===== src/rtl/wb_stage.sv =====
// Writeback stage: drives the register file write port and the R15 link port,
// holding loads until read data returns. Optional macro: WB_RETIRE_CNT_EN.
module wb_stage #(
  parameter int DSIZE        = 16,
  parameter int RSIZE        = 4,
  parameter int LOAD_TIMEOUT = 15
) (
  input  logic             clk,
  input  logic             rst,
  input  logic             in_valid,
  output logic             in_ready,
  input  logic [RSIZE-1:0] in_dest,
  input  logic             in_wen,
  input  logic             in_load,
  input  logic             in_jal,
  input  logic [DSIZE-1:0] in_alu,
  input  logic [DSIZE-1:0] in_pc_next,
  input  logic             mem_rvalid,
  input  logic [DSIZE-1:0] mem_rdata,
  output logic             wen,
  output logic [RSIZE-1:0] waddr,
  output logic [DSIZE-1:0] wdata,
  output logic             r15enable,
  output logic [DSIZE-1:0] r15,
  output logic             load_err,
  output logic [15:0]      retire_count
);

  // state     | meaning
  // IDLE      | ready for a retiring instruction
  // LOAD_WAIT | load accepted, waiting for mem_rvalid or timeout
  typedef enum logic {IDLE = 1'b0, LOAD_WAIT = 1'b1} state_t;

  localparam logic [7:0] TMO_LAST = 8'(LOAD_TIMEOUT - 1);

  state_t           r_state;
  logic [7:0]       r_tmo;
  logic [RSIZE-1:0] r_ld_dest;
  logic             r_ld_qual;
  logic             r_wen;
  logic [RSIZE-1:0] r_waddr;
  logic [DSIZE-1:0] r_wdata;
  logic             r_r15en;
  logic [DSIZE-1:0] r_r15;
  logic             r_load_err;

  logic w_accept;
  logic w_dest_ok;

  assign w_accept  = in_valid && (r_state == IDLE);
  assign w_dest_ok = (in_dest != '0) && (in_dest != RSIZE'(15));

  always_ff @(posedge clk or posedge rst) begin
    if (rst) begin
      r_state    <= IDLE;
      r_tmo      <= '0;
      r_ld_dest  <= '0;
      r_ld_qual  <= 1'b0;
      r_wen      <= 1'b0;
      r_waddr    <= '0;
      r_wdata    <= '0;
      r_r15en    <= 1'b0;
      r_r15      <= '0;
      r_load_err <= 1'b0;
    end else begin
      r_wen   <= 1'b0;
      r_r15en <= 1'b0;
      case (r_state)
        IDLE: begin
          if (w_accept) begin
            if (in_load) begin
              r_state   <= LOAD_WAIT;
              r_tmo     <= '0;
              r_ld_dest <= in_dest;
              r_ld_qual <= in_wen && w_dest_ok;
            end else begin
              r_wen   <= in_wen && !in_jal && w_dest_ok;
              r_waddr <= in_dest;
              r_wdata <= in_alu;
              r_r15en <= in_jal;
              r_r15   <= in_pc_next;
            end
          end
        end
        LOAD_WAIT: begin
          // rvalid takes priority over the timeout in the final wait cycle
          if (mem_rvalid) begin
            r_wen   <= r_ld_qual;
            r_waddr <= r_ld_dest;
            r_wdata <= mem_rdata;
            r_state <= IDLE;
          end else if (r_tmo == TMO_LAST) begin
            r_state    <= IDLE;
            r_load_err <= 1'b1;
          end else begin
            r_tmo <= r_tmo + 8'd1;
          end
        end
        default: r_state <= IDLE;
      endcase
    end
  end

`ifdef WB_RETIRE_CNT_EN
  logic        w_retire;
  logic [15:0] r_retire;

  assign w_retire = (w_accept && !in_load) || ((r_state == LOAD_WAIT) && mem_rvalid);

  always_ff @(posedge clk or posedge rst) begin
    if (rst) begin
      r_retire <= '0;
    end else if (w_retire) begin
      r_retire <= r_retire + 16'd1;
    end
  end

  assign retire_count = r_retire;
`else
  assign retire_count = '0;
`endif

  assign in_ready  = (r_state == IDLE);
  assign wen       = r_wen;
  assign waddr     = r_waddr;
  assign wdata     = r_wdata;
  assign r15enable = r_r15en;
  assign r15       = r_r15;
  assign load_err  = r_load_err;

endmodule


===== config.mk =====
export PLATFORM = asap7
export DESIGN_NAME = wb_stage
export DESIGN_NICKNAME = d
export VERILOG_FILES = /design/src/rtl/wb_stage.sv
export SDC_FILE = /design/constraint.sdc
export NUM_CORES = 1
export LEC_CHECK = 0
export ABC_AREA = 1
export BUFFER_PORTS_ARGS = -buffer_cell BUFx4_ASAP7_75t_R
export CAP_MARGIN = 0
export CORE_MARGIN = 1
export CORE_UTILIZATION = 25
export CORNER = TC
export DETAILED_ROUTE_END_ITERATION = 12
export PLACE_DENSITY = 0.47
export REMOVE_ABC_BUFFERS = 1
export SKIP_CTS_REPAIR_TIMING = 1
export SLEW_MARGIN = 5
export SYNTH_ARGS = -nofsm -noshare
export SYNTH_HDL_FRONTEND = slang
export SYNTH_SLANG_ARGS = --single-unit

===== constraint.sdc =====
# times in ps, capacitances in fF
create_clock -name clk -period 280 [get_ports clk]
set_clock_uncertainty 5 [all_clocks]
set_input_delay 14 -clock clk [delete_from_list [all_inputs] [get_ports clk]]
set_output_delay 14 -clock clk [all_outputs]
set_load 1 [all_outputs]

== After elaboration in Yosys (flattened, before gate mapping) ==
Index checks and enable logic that the tools add are counted.

* Add/sub/neg operators: 1
* Eq/ne operators: 8
* Mux-type cells: 25
* Bitwise operators: 3
* Reductions and logical operators: 12

{| class="wikitable"
|+ Operators with widths
! cell !! count
|-
| 16-bit two-way mux || 3
|-
| 8-bit two-way mux || 4
|-
| 16-bit case mux with 2 select lines || 1
|-
| 8-bit case mux with 2 select lines || 1
|-
| 4-bit two-way mux || 3
|-
| 3-bit AND reduction || 4
|-
| 1-bit two-way mux || 10
|-
| 8-bit by 1-bit adder with 8-bit output (second input constant) || 1
|-
| 8-bit by 4-bit == test with 1-bit output (second input constant) || 1
|-
| 2-bit != test (second input constant) || 4
|-
| 4-bit case mux with 2 select lines || 1
|-
| 1-bit logical AND || 5
|-
| 2-bit by 1-bit != test with 1-bit output (second input constant) || 2
|-
| 4-bit != test (second input constant) || 1
|-
| 1-bit case mux with 2 select lines || 2
|-
| 4-bit AND reduction || 1
|-
| 4-bit nonzero test || 1
|-
| 1-bit NOT || 3
|-
| 1-bit logical NOT || 1
|}

* Register bits after elaboration: 53
* Input bits: 59
* Output and inout bits: 56

== Depth between registers and ports, before layout ==
Gate-level depths: netlist (run 1).

* Word-level depth: 6
* Depth in mapped cells: 8

== Worst setup path after synthesis (run 1) ==
No wires, ideal clock.

* Kind: reg-to-reg
* Start: reg r_tmo[2]
* End: reg r_tmo[4]
* Setup time: 28.4 ps
* Data arrival time: 218.0 ps
* Slack: 28.6 ps
* Stages on the path, launching flop included: 8
* Path buffers: 1
* Period minus slack after synthesis: 251.4 ps
* Cells stage by stage: DFFASRHQNx1 > NOR2x2 > NAND2x2 > OAI21x1 > NAND2x2 > BUFx12f > NAND2x2 > OAI21x1

* Word-level cells in the longest chain between the ends: 4
* Elaborated cells between the ends (all ways): 7

{| class="wikitable"
|+ Ends and longest elaborated chain
! item !! line !! RTL
|-
| start, declared || 37 || <nowiki>logic [7:0] r_tmo;</nowiki>
|-
| start signal, assigned || 96 || <nowiki>r_tmo <= r_tmo + 8'd1;</nowiki>
|-
| 8-bit by 1-bit adder with 8-bit output || 96 ||
|-
| 8-bit two-way mux || 92 || <nowiki>end else if (r_tmo == TMO_LAST) begin</nowiki>
|-
| 8-bit two-way mux || 87 || <nowiki>if (mem_rvalid) begin</nowiki>
|-
| 8-bit case mux with 2 select lines || 68 || <nowiki>case (r_state)</nowiki>
|}

Several ways; a longest one is shown, not always the timed one. The select of a mux whose other input is x is not followed.
A chain may end at the register's enable or synchronous reset.

== Worst setup path in the final report (run 1) ==
* Start: reg r_state
* End: reg r_r15[5] (netlist: r15[5])

* Word-level cells in the longest chain between the ends: 3

{| class="wikitable"
|+ Ends and longest elaborated chain
! item !! line !! RTL
|-
| start, declared || 36 || <nowiki>state_t r_state;</nowiki>
|-
| start signal, assigned || 55 || <nowiki>r_state <= IDLE;</nowiki>
|-
| start signal, assigned || 72 || <nowiki>r_state <= LOAD_WAIT;</nowiki>
|-
| start signal, assigned || 91 || <nowiki>r_state <= IDLE;</nowiki>
|-
| 1-bit NOT (no line) * || - ||
|-
| 1-bit logical AND || 50 || <nowiki>assign w_accept = in_valid && (r_state == IDLE);</nowiki>
|-
| 3-bit AND reduction (no line) * || - ||
|-
| end signal, assigned || 81 || <nowiki>r_r15 <= in_pc_next;</nowiki>
|-
| end, declared || 44 || <nowiki>logic [DSIZE-1:0] r_r15;</nowiki>
|}

Every way passes the cells marked *; elsewhere a longest branch is shown, timed or not.

==> impl_metrics.xml, run 1 <==
<?xml version="1.0" encoding="UTF-8"?>
<metrics>
  <group name="clock_tree">
    <metric name="numCtsBuffers" unit="">5</metric>
    <metric name="clock_tree_root" unit="">BUFx4</metric>
    <metric name="clock_path_buffers" unit="">2</metric>
    <metric name="clk-insertion-delay-late" unit="ps">60</metric>
    <metric name="clkSlewWorstSetupHoldPaths" unit="ps">29</metric>
    <metric name="tritoncts" unit="">built</metric>
    <metric name="cts.sink_count" unit="">53</metric>
    <metric name="clock_tree.htree_level_count" unit="">2</metric>
  </group>
  <group name="layout">
    <metric name="layout.cells.most_common_list" unit="">BUFx4, BUFx2, INVx1, DFFASRHQNx1, TIEHIx1</metric>
    <metric name="areaGrowthSynthToFinish" unit="%">47.2</metric>
    <metric name="antennaDiodeCount" unit="">0</metric>
    <metric name="fillers" unit="">906</metric>
    <metric name="post_route_cells_drive_above_1_share" unit="%">41.9</metric>
    <metric name="finalNetCount" unit="">605</metric>
    <metric name="mostFrequentLayoutCell" unit="">BUFx4</metric>
    <metric name="stdcell_count" unit="">642</metric>
    <metric name="post-route-cell-area" unit="um2">63.7</metric>
  </group>
  <group name="floorplan">
    <metric name="dieHeight" unit="um">15.2</metric>
    <metric name="initial_utilization" unit="%">25.4</metric>
    <metric name="ios" unit="">115</metric>
    <metric name="die-area" unit="um2">230</metric>
    <metric name="design.core.area" unit="um2">170</metric>
    <metric name="die_x" unit="um">15.2</metric>
    <metric name="placementRows" unit="">48</metric>
  </group>
  <group name="synthesis">
    <metric name="count_of_cell_types_in_the_netlist" unit="">25</metric>
    <metric name="syn-mean-instance-area" unit="um2">0.133</metric>
    <metric name="synthesis.area" unit="um2">43.2</metric>
    <metric name="synth-seq-area-share" unit="%">46.5</metric>
    <metric name="postSynthCellCount" unit="">324</metric>
    <metric name="synth_area_leaders" unit="">DFFASRHQNx1, AO21x1, OAI21x1, NOR2x1, INVx1</metric>
    <metric name="synth_top_area_cell" unit="">DFFASRHQNx1</metric>
    <metric name="postSynthRegisterBits" unit="">53</metric>
    <metric name="yosys.area.top_type_share" unit="%">46.5</metric>
    <metric name="ys_warn_count" unit="">1</metric>
  </group>
  <group name="setup_path">
    <metric name="cp_top_family" unit="">flip-flops</metric>
    <metric name="crit_path_max_incr_delay" unit="ps">87</metric>
    <metric name="worstPathBufferInverterCount" unit="">2</metric>
    <metric name="required" unit="ps">334</metric>
    <metric name="worstPathCellList" unit="">AND3x1, BUFx3, NOR2x1, AO21x1, BUFx2</metric>
    <metric name="timing.setup.critical_path_class" unit="">register to register</metric>
    <metric name="cp_max_fo" unit="">34</metric>
    <metric name="endpoint_kind" unit="">register</metric>
    <metric name="worst_path_max_delay_cell" unit="">DFFASRHQNx1</metric>
    <metric name="critPathLaunchType" unit="">register</metric>
    <metric name="crit_arrival" unit="ps">317</metric>
  </group>
  <group name="power">
    <metric name="total_power" unit="mW">0.668</metric>
    <metric name="power.static_leakage" unit="nW">46.1</metric>
    <metric name="ir_worst_vdd" unit="mV">2.88</metric>
    <metric name="power_density" unit="nW/um2">10500</metric>
  </group>
  <group name="sta">
    <metric name="fin_crit" unit="ps">264</metric>
    <metric name="finalHoldViolations" unit="">0</metric>
    <metric name="fmax" unit="MHz">3790</metric>
    <metric name="final-max-slew-violation-count" unit="">0</metric>
    <metric name="final-setup-viol-count" unit="">0</metric>
    <metric name="setup_repair_after_global_routing_missed_its_margin" unit="">no</metric>
    <metric name="hold_slack" unit="ps">1.83</metric>
    <metric name="timing.final.ws_setup" unit="ps">16.5</metric>
    <metric name="final_min_period_over_clock_period" unit="%">94.1</metric>
    <metric name="relSlewSlack" unit="%">54.7</metric>
    <metric name="worst_slew_pin_tran" unit="ps">145</metric>
  </group>
  <group name="grt">
    <metric name="largest_net_degree_at_the_start_of_global_routing" unit="">35</metric>
    <metric name="number_of_global_route_vias_before_repair" unit="">3069</metric>
    <metric name="overflow" unit="">0</metric>
    <metric name="overall_track_demand_over_capacity_in_global_routing" unit="%">4.96</metric>
    <metric name="grt_pass1_wl" unit="um">1470</metric>
  </group>
  <group name="routing">
    <metric name="dr.first_iter.drc_count" unit="">56</metric>
    <metric name="drcViolationCount" unit="">0</metric>
    <metric name="ant_nets" unit="">0</metric>
    <metric name="routed_wire_length" unit="um">939</metric>
    <metric name="routed-via-count" unit="">3291</metric>
    <metric name="vias_per_cell" unit="">5.13</metric>
    <metric name="drt_pass1_iterations" unit="">4</metric>
    <metric name="wl_per_cell" unit="um">1.46</metric>
  </group>
  <group name="outcome">
    <metric name="outcome" unit="">complete, no violations</metric>
  </group>
  <group name="place">
    <metric name="placement.cell_area" unit="um2">58.1</metric>
    <metric name="placement.setup.worst_slack" unit="ps">27.7</metric>
    <metric name="detailed_place_hpwl" unit="um">712</metric>
    <metric name="placement.io_buffers" unit="">98</metric>
    <metric name="placedCellCount" unit="">569</metric>
    <metric name="gpl.final_weighted_congestion" unit="">0.517</metric>
  </group>
  <group name="flow_run">
    <metric name="cap_viol_max_count" unit="">0</metric>
  </group>
  <group name="worst_hold_path">
    <metric name="hp-class" unit="">primary input to asynchronous set/reset pin</metric>
  </group>
</metrics>
==> routing by layer <==
metal | wire (um) | global-route usage (%) | vias up | part of all wire [%]
M7 | 0 | 0 | - | 0
M6 | 0 | 0 | 0 | 0
M5 | 58 | 2.21 | 0 | 6.2
M4 | 83 | 2.50 | 67 | 8.8
M3 | 411 | 8.71 | 162 | 44
M2 | 385 | 11.2 | 1715 | 41
M1 | - | - | 1347 | -
==> sequential cells by signal (all words and copies together), names as in the netlist <==
register,flops
r_ld_dest,4
r15enable,1
r_state,1
r_tmo,8
wen,1
r15,16
r_ld_qual,1
waddr,4
wdata,16
load_err,1
==> report_power, final <==
group	internal (mW)	total, mW	switching (mW)
sequential	0.238	0.277	0.0391
combinational	0.157	0.272	0.115
clock	0.0464	0.119	0.0724
==> worst register-to-register path, delay by kind of cell (launching register included) <==
family | cells | stage delay, ps
buffers and inverters | 2 | 69
AOI/OAI and AO/OA | 1 | 26
DFF | 1 | 87
and+or+nand+nor | 2 | 77
==> cell type report <==
class	count	area, um2	area share, %
tie cells	69	3.02	4.74
multi-input cells	182	18.1	28.4
clock inverters	1	0.0875	0.137
inverters	56	2.51	3.94
clock buffers	6	0.685	1.08
flip-flops and latches	53	20.1	31.6
well taps	96	2.80	4.40
repair buffers	179	16.4	25.8
==> synthesized netlist by cell type <==
cell	count
DFFASRHQNx1	53
AND3x1	3
AOI21x1	4
BUFx2	26
TIELOx1	1
BUFx3	3
OR3x1	2
BUFx4f	1
BUFx12f	1
TIEHIx1	1
INVx3	1
NAND2x2	9
NAND3x1	3
AND2x2	23
NAND2x1	23
NOR2x2	3
NOR3x1	1
NOR2x1	33
AO21x1	43
INVx1	54
XOR2x2	1
INVx2	1
AND4x1	1
OA21x2	3
OAI21x1	30
==> worst paths after layout <==
path / start / to / slack (ps) / cells after the start
max: r_state / r15[5] / 16 / 5
min reg2reg: wdata[12] / wdata[12] / 50 / 1
min in group clk: in_pc_next[2] / r15[2] / 5 / 4
max reg2reg: r_state / r15[5] / 16 / 5
min: rst / r15[11] / 2 / 3
max in group asynchronous: rst / r_state / 175 / 4
==> cell families after synthesis <==
| kind of cell | Yosys count | synth area share [%] |
|---|---|---|
| buf+inv | 87 | 11.6 |
| compound gates | 80 | 18.6 |
| flops | 53 | 46.5 |
| simple gates | 101 | 22.8 |
| xor+xnor | 1 | 0.371 |
| other cells | 2 | 0.202 |
==> metrics by stage <==
stage	utilization, %	setup TNS [ps]
after floorplan	-	-8048
after global placement	34.1	0
after detailed placement	34.1	0
after CTS	34.6	0
after global routing	37.4	0
final	37.4	0
Note: power is estimated with default switching activity, not from simulation.
==> inputs of run 2 (changes only) <==
--- a/config.mk
+++ b/config.mk
@@ -6,13 +6,13 @@
 export NUM_CORES = 1
 export LEC_CHECK = 0
 export ABC_AREA = 1
-export BUFFER_PORTS_ARGS = -buffer_cell BUFx4_ASAP7_75t_R
 export CAP_MARGIN = 0
 export CORE_MARGIN = 1
 export CORE_UTILIZATION = 25
 export CORNER = TC
 export DETAILED_ROUTE_END_ITERATION = 12
-export PLACE_DENSITY = 0.47
+export DONT_BUFFER_PORTS = 1
+export PLACE_DENSITY = 0.41
 export REMOVE_ABC_BUFFERS = 1
 export SKIP_CTS_REPAIR_TIMING = 1
 export SLEW_MARGIN = 5
==> impl_metrics.xml, run 2 (same netlist as run 1, synthesis figures left out) <==
<?xml version="1.0" encoding="UTF-8"?>
<metrics>
  <group name="outcome">
    <metric name="outcome" unit="">finished, violations left</metric>
    <metric name="violations_in_the_final_reports" unit="">hold timing</metric>
  </group>
  <group name="grt">
    <metric name="number_of_global_route_vias_before_repair" unit="">2648</metric>
    <metric name="grtUsagem3" unit="%">9.16</metric>
    <metric name="overall_track_demand_over_capacity_in_global_routing" unit="%">4.65</metric>
    <metric name="overflow" unit="">0</metric>
    <metric name="groute.layer.m2.usage" unit="%">8.79</metric>
    <metric name="m4_usage" unit="%">1.97</metric>
    <metric name="gr-max-usage-layer" unit="">M3</metric>
    <metric name="grt_pass1_wl" unit="um">1320</metric>
    <metric name="largest_net_degree_at_the_start_of_global_routing" unit="">54</metric>
  </group>
  <group name="sta">
    <metric name="worst_slew_pin_tran" unit="ps">105</metric>
    <metric name="final-max-slew-violation-count" unit="">0</metric>
    <metric name="relSlewSlack" unit="%">67.3</metric>
    <metric name="finalHoldViolations" unit="">10</metric>
    <metric name="final-setup-viol-count" unit="">0</metric>
    <metric name="setup_repair_after_global_routing_missed_its_margin" unit="">no</metric>
    <metric name="hold_slack" unit="ps">-33.2</metric>
    <metric name="final_min_period_over_clock_period" unit="%">94.1</metric>
    <metric name="fmax" unit="MHz">3790</metric>
    <metric name="fin_crit" unit="ps">264</metric>
  </group>
  <group name="routing">
    <metric name="drt_pass1_iterations" unit="">2</metric>
    <metric name="ant_nets" unit="">0</metric>
    <metric name="total_m4_wirelength_after_detailed_routing" unit="um">48</metric>
    <metric name="wirelength_m2" unit="um">330</metric>
    <metric name="dr.first_iter.drc_count" unit="">81</metric>
    <metric name="vias_per_cell" unit="">5.35</metric>
    <metric name="drcViolationCount" unit="">0</metric>
    <metric name="wl_per_cell" unit="um">1.60</metric>
    <metric name="m3RoutedLength" unit="um">463</metric>
    <metric name="routed_wire_length" unit="um">924</metric>
    <metric name="routed-via-count" unit="">3085</metric>
  </group>
  <group name="power">
    <metric name="power.static_leakage" unit="nW">36.7</metric>
    <metric name="power_density" unit="nW/um2">11100</metric>
    <metric name="total_switching_power" unit="mW">0.217</metric>
    <metric name="pwr-share-clk" unit="%">22.5</metric>
    <metric name="power.combinational.fraction" unit="%">33.2</metric>
    <metric name="seq_power_share" unit="%">44.3</metric>
    <metric name="ir_worst_vdd" unit="mV">2.91</metric>
    <metric name="p_int" unit="mW">0.410</metric>
    <metric name="power_switching_share" unit="%">34.6</metric>
  </group>
  <group name="floorplan">
    <metric name="design.core.area" unit="um2">170</metric>
    <metric name="ios" unit="">115</metric>
    <metric name="dieHeight" unit="um">15.2</metric>
    <metric name="die-area" unit="um2">230</metric>
    <metric name="die_x" unit="um">15.2</metric>
    <metric name="initial_utilization" unit="%">25.4</metric>
    <metric name="placementRows" unit="">48</metric>
  </group>
  <group name="worst_hold_path">
    <metric name="hold_path_depth" unit="">2</metric>
    <metric name="hp-class" unit="">primary input to register</metric>
  </group>
  <group name="setup_path">
    <metric name="timing.setup.critical_path_class" unit="">register to register</metric>
    <metric name="critPathLaunchType" unit="">register</metric>
    <metric name="crit_arrival" unit="ps">315</metric>
    <metric name="worst-r2r-cell-count" unit="">5</metric>
    <metric name="cp_max_fo" unit="">34</metric>
    <metric name="required" unit="ps">331</metric>
    <metric name="endpoint_kind" unit="">register</metric>
  </group>
  <group name="place">
    <metric name="placement.io_buffers" unit="">0</metric>
    <metric name="placement.cell_area" unit="um2">47.7</metric>
    <metric name="gpl.final_weighted_congestion" unit="">0.513</metric>
    <metric name="detailed_place_hpwl" unit="um">661</metric>
    <metric name="placedCellCount" unit="">468</metric>
  </group>
  <group name="clock_tree">
    <metric name="clock_path_buffers" unit="">2</metric>
    <metric name="tritoncts" unit="">built</metric>
    <metric name="numCtsBuffers" unit="">5</metric>
    <metric name="clkSlewWorstSetupHoldPaths" unit="ps">28</metric>
    <metric name="clock_tree_root" unit="">BUFx4</metric>
    <metric name="clock_tree.htree_level_count" unit="">2</metric>
    <metric name="cts.sink_count" unit="">53</metric>
    <metric name="clk-insertion-delay-late" unit="ps">60</metric>
  </group>
  <group name="layout">
    <metric name="post_route_cells_drive_above_1_share" unit="%">34.1</metric>
    <metric name="post-route-cell-area" unit="um2">56.3</metric>
    <metric name="layout.cells.most_common_list" unit="">BUFx2, INVx1, DFFASRHQNx1, TIEHIx1, AO21x1</metric>
    <metric name="mostFrequentLayoutCell" unit="">BUFx2</metric>
    <metric name="stdcell_count" unit="">577</metric>
    <metric name="antennaDiodeCount" unit="">0</metric>
    <metric name="finalNetCount" unit="">539</metric>
    <metric name="areaGrowthSynthToFinish" unit="%">30.1</metric>
  </group>
  <group name="flow_run">
    <metric name="cap_viol_max_count" unit="">0</metric>
  </group>
</metrics>
run 2: worst paths after layout:
check | startpoint | end | slack [ps]
worst max-delay path | r_state | r15[13] | 16
worst min-delay path | in_pc_next[10] | r15[10] | -33
worst max register to register | r_state | r15[13] | 16
worst min register to register | waddr[3] | waddr[3] | 50
max in group asynchronous | rst | wdata[12] | 232
min in group asynchronous | rst | r15[1] | 7
run 2: critical path, stage by stage (launching register included):
cell	delay [ps]
DFFASRHQNx1	87
AND3x1	37
BUFx3	57
NOR2x1	23
AO21x1	25
BUFx2	19
run 2: routing by layer:
metal / vias to the layer above / part of all wire (%)
M4: 92 / 5.2
M5: 0 / 8.9
M1: 1216 / -
M6: 0 / 0
M3: 136 / 50
M7: - / 0
M2: 1641 / 36
run 2: per-stage QoR:
| stage | total power [mW] | util [%] | TNS (ps) | setup slack (ps) |
|---|---|---|---|---|
| 2_1_floorplan | 0.426 | - | -8048 | -281 |
| 3_3_place_gp | 0.453 | 28.1 | 0 | 35.6 |
| 3_5_place_dp | 0.455 | 28.1 | 0 | 31.2 |
| 4_1_cts | 0.597 | 28.7 | 0 | 28.6 |
| 5_1_grt | 0.656 | 33.1 | 0 | 6.78 |
| 6_report | 0.627 | 33.1 | 0 | 16.5 |
run 2: area by class of cell:
cell class,instances,area [um2]
fill,907,114
sequential,53,20.1
multi-input combinational,182,18.1
timing repair buffer,113,8.75
tie,69,3.02
tap,96,2.80
inverter,56,2.51
clock buffer,8,1.06
run 2: power by group through the flow:
stage | Clock, mW | Combinational, mW | Sequential, mW
6_report | 0.141 | 0.208 | 0.278
3_3_place_gp | 0 | 0.170 | 0.283
4_1_cts | 0.147 | 0.171 | 0.278
2_1_floorplan | 0 | 0.143 | 0.283
5_1_grt | 0.152 | 0.222 | 0.281
3_5_place_dp | 0 | 0.171 | 0.284
==> inputs of run 3 (changes only) <==
--- a/config.mk
+++ b/config.mk
@@ -6,6 +6,7 @@
 export NUM_CORES = 1
 export LEC_CHECK = 0
 export ABC_AREA = 1
+export ABC_CLOCK_PERIOD_IN_PS = 300
 export CAP_MARGIN = 0
 export CORE_MARGIN = 1
 export CORE_UTILIZATION = 25
==> constraint.sdc (replaced) <==
# times in ps, capacitances in fF
create_clock -name clk -period 300 [get_ports clk]
set_clock_uncertainty 5 [all_clocks]
set_input_delay 15 -clock clk [delete_from_list [all_inputs] [get_ports clk]]
set_output_delay 15 -clock clk [all_outputs]
set_load 1 [all_outputs]
==> impl_metrics.xml, run 3 (same netlist as run 1, synthesis figures left out) <==
<?xml version="1.0" encoding="UTF-8"?>
<metrics>
  <group name="sta">
    <metric name="setup_total_negative_slack" unit="ps">0</metric>
    <metric name="timing.final.ws_setup" unit="ps">21.3</metric>
    <metric name="setup_repair_after_global_routing_missed_its_margin" unit="">no</metric>
    <metric name="relSlewSlack" unit="%">54.5</metric>
    <metric name="final-setup-viol-count" unit="">0</metric>
    <metric name="worst_slew_pin_tran" unit="ps">146</metric>
    <metric name="fin_crit" unit="ps">279</metric>
    <metric name="fmax" unit="MHz">3590</metric>
    <metric name="hold_slack" unit="ps">-17.3</metric>
    <metric name="final-max-slew-violation-count" unit="">0</metric>
    <metric name="final_min_period_over_clock_period" unit="%">92.9</metric>
    <metric name="finalHoldViolations" unit="">16</metric>
  </group>
  <group name="setup_path">
    <metric name="reg2reg_to" unit="">wdata[1]</metric>
    <metric name="critPathLaunchType" unit="">register</metric>
    <metric name="crit_arrival" unit="ps">318</metric>
    <metric name="timing.reg2reg.setup_slack" unit="ps">21</metric>
    <metric name="worst-r2r-cell-count" unit="">8</metric>
    <metric name="endpoint_kind" unit="">register</metric>
    <metric name="required" unit="ps">340</metric>
    <metric name="worst_setup_path_startpoint" unit="">r_state</metric>
    <metric name="cp_max_fo" unit="">19</metric>
    <metric name="regToRegStartpoint" unit="">r_state</metric>
    <metric name="timing.setup.critical_path_class" unit="">register to register</metric>
  </group>
  <group name="clock_tree">
    <metric name="clk-insertion-delay-late" unit="ps">60</metric>
    <metric name="numCtsBuffers" unit="">5</metric>
    <metric name="clock_path_buffers" unit="">2</metric>
    <metric name="cts.sink_count" unit="">53</metric>
    <metric name="clkSlewWorstSetupHoldPaths" unit="ps">30</metric>
    <metric name="clock_tree.htree_level_count" unit="">2</metric>
    <metric name="clock_tree_root" unit="">BUFx4</metric>
    <metric name="tritoncts" unit="">built</metric>
  </group>
  <group name="power">
    <metric name="power_switching_share" unit="%">36.0</metric>
    <metric name="p_int" unit="mW">0.363</metric>
    <metric name="seq_power_share" unit="%">45.5</metric>
    <metric name="total_switching_power" unit="mW">0.204</metric>
    <metric name="power.static_leakage" unit="nW">36.5</metric>
    <metric name="power.combinational.fraction" unit="%">35.1</metric>
    <metric name="power_density" unit="nW/um2">10100</metric>
    <metric name="total_power" unit="mW">0.567</metric>
    <metric name="pwr-share-clk" unit="%">19.4</metric>
    <metric name="ir_worst_vdd" unit="mV">2.68</metric>
  </group>
  <group name="floorplan">
    <metric name="ios" unit="">115</metric>
    <metric name="initial_utilization" unit="%">25.4</metric>
    <metric name="die_x" unit="um">15.2</metric>
    <metric name="die-area" unit="um2">230</metric>
    <metric name="dieHeight" unit="um">15.2</metric>
    <metric name="design.core.area" unit="um2">170</metric>
    <metric name="placementRows" unit="">48</metric>
  </group>
  <group name="routing">
    <metric name="drcViolationCount" unit="">0</metric>
    <metric name="dr.first_iter.drc_count" unit="">31</metric>
    <metric name="routed-via-count" unit="">3112</metric>
    <metric name="routed_wire_length" unit="um">910</metric>
    <metric name="drt_pass1_iterations" unit="">3</metric>
    <metric name="vias_per_cell" unit="">5.38</metric>
    <metric name="wl_per_cell" unit="um">1.57</metric>
    <metric name="ant_nets" unit="">0</metric>
  </group>
  <group name="layout">
    <metric name="antennaDiodeCount" unit="">0</metric>
    <metric name="mostFrequentLayoutCell" unit="">BUFx2</metric>
    <metric name="post_route_cells_drive_above_1_share" unit="%">34.2</metric>
    <metric name="areaGrowthSynthToFinish" unit="%">29.5</metric>
    <metric name="layout.cells.most_common_list" unit="">BUFx2, INVx1, DFFASRHQNx1, TIEHIx1, AO21x1</metric>
    <metric name="finalNetCount" unit="">541</metric>
  </group>
  <group name="grt">
    <metric name="grt_pass1_wl" unit="um">1320</metric>
    <metric name="number_of_global_route_vias_before_repair" unit="">2722</metric>
    <metric name="overflow" unit="">0</metric>
    <metric name="overall_track_demand_over_capacity_in_global_routing" unit="%">4.64</metric>
    <metric name="largest_net_degree_at_the_start_of_global_routing" unit="">35</metric>
  </group>
  <group name="outcome">
    <metric name="outcome" unit="">finished, violations left</metric>
    <metric name="violations_in_the_final_reports" unit="">hold timing</metric>
  </group>
  <group name="worst_hold_path">
    <metric name="hold_startpoint" unit="">in_pc_next[13]</metric>
    <metric name="hold_path_end" unit="">r15[13]</metric>
    <metric name="hp-class" unit="">primary input to register</metric>
    <metric name="hold_path_depth" unit="">3</metric>
  </group>
  <group name="place">
    <metric name="gpl.final_weighted_congestion" unit="">0.521</metric>
    <metric name="detailed_place_hpwl" unit="um">668</metric>
    <metric name="placement.setup.worst_slack" unit="ps">40.8</metric>
    <metric name="placement.io_buffers" unit="">0</metric>
  </group>
  <group name="flow_run">
    <metric name="cap_viol_max_count" unit="">0</metric>
  </group>
</metrics>
[run 3: changes by cell type in the layout (fill, tap and decap cells not counted)]
| cell | previous run | this run |
|---|---|---|
| BUFx10 | 2 | 0 |
| BUFx3 | 9 | 11 |
| BUFx8 | 3 | 1 |
| BUFx2 | 100 | 101 |
| BUFx6f | 2 | 3 |
| INVx4 | 0 | 1 |
[run 3: power by group through the flow]
stage	Combinational [mW]	Clock, mW	Sequential (mW)
after global placement	0.159	0	0.264
final	0.199	0.110	0.258
after CTS	0.160	0.115	0.259
after detailed placement	0.159	0	0.264
after global routing	0.213	0.121	0.262
after floorplan	0.133	0	0.264
[run 3: layout make-up]
type | count | area [um2]
Inverter | 56 | 2.51
Clock inverter | 1 | 0.0875
Clock buffer | 6 | 0.685
Tie cell | 69 | 3.02
Fill cell | 899 | 114
Timing Repair Buffer | 115 | 8.76
Sequential cell | 53 | 20.1
Tap cell | 96 | 2.80
Multi-Input combinational cell | 182 | 18.1
[run 3: through the flow]
step / instances / utilization [%] / instance area [um2]
2_1_floorplan: 360 / - / 43.6
3_3_place_gp: 470 / 28.1 / 47.9
3_5_place_dp: 470 / 28.1 / 47.9
4_1_cts: 477 / 28.6 / 48.6
5_1_grt: 578 / 32.9 / 56.0
6_report: 578 / 32.9 / 56.0
[run 3: critical path: stages (launching register included)]
cell         delay (ps)
DFFASRHQNx1          78
BUFx3                39
INVx1                18
BUFx3                37
AO21x1               24
BUFx2                19
NAND2x1               8
BUFx2                23
OAI21x1               7
[run 3: how the worst max path moves through the flow]
stage               end  depth (start not counted)
3_3_place_gp   r_tmo[7]                          6
4_1_cts        r_tmo[7]                          6
2_1_floorplan  waddr[0]                          4
5_1_grt        wdata[1]                          8
6_report       wdata[1]                          8
3_5_place_dp   wdata[4]                          6
[run 3: metal layers]
layer	part of all wire (%)	vias to the layer above	wire (um)	GRT usage (%)
M1	-	1219	-	-
M2	35	1642	322	8.93
M3	49	157	443	9.07
M4	6.4	94	58	1.71
M5	9.3	0	85	3.16
M6	0	0	0	0
M7	0	-	0	0
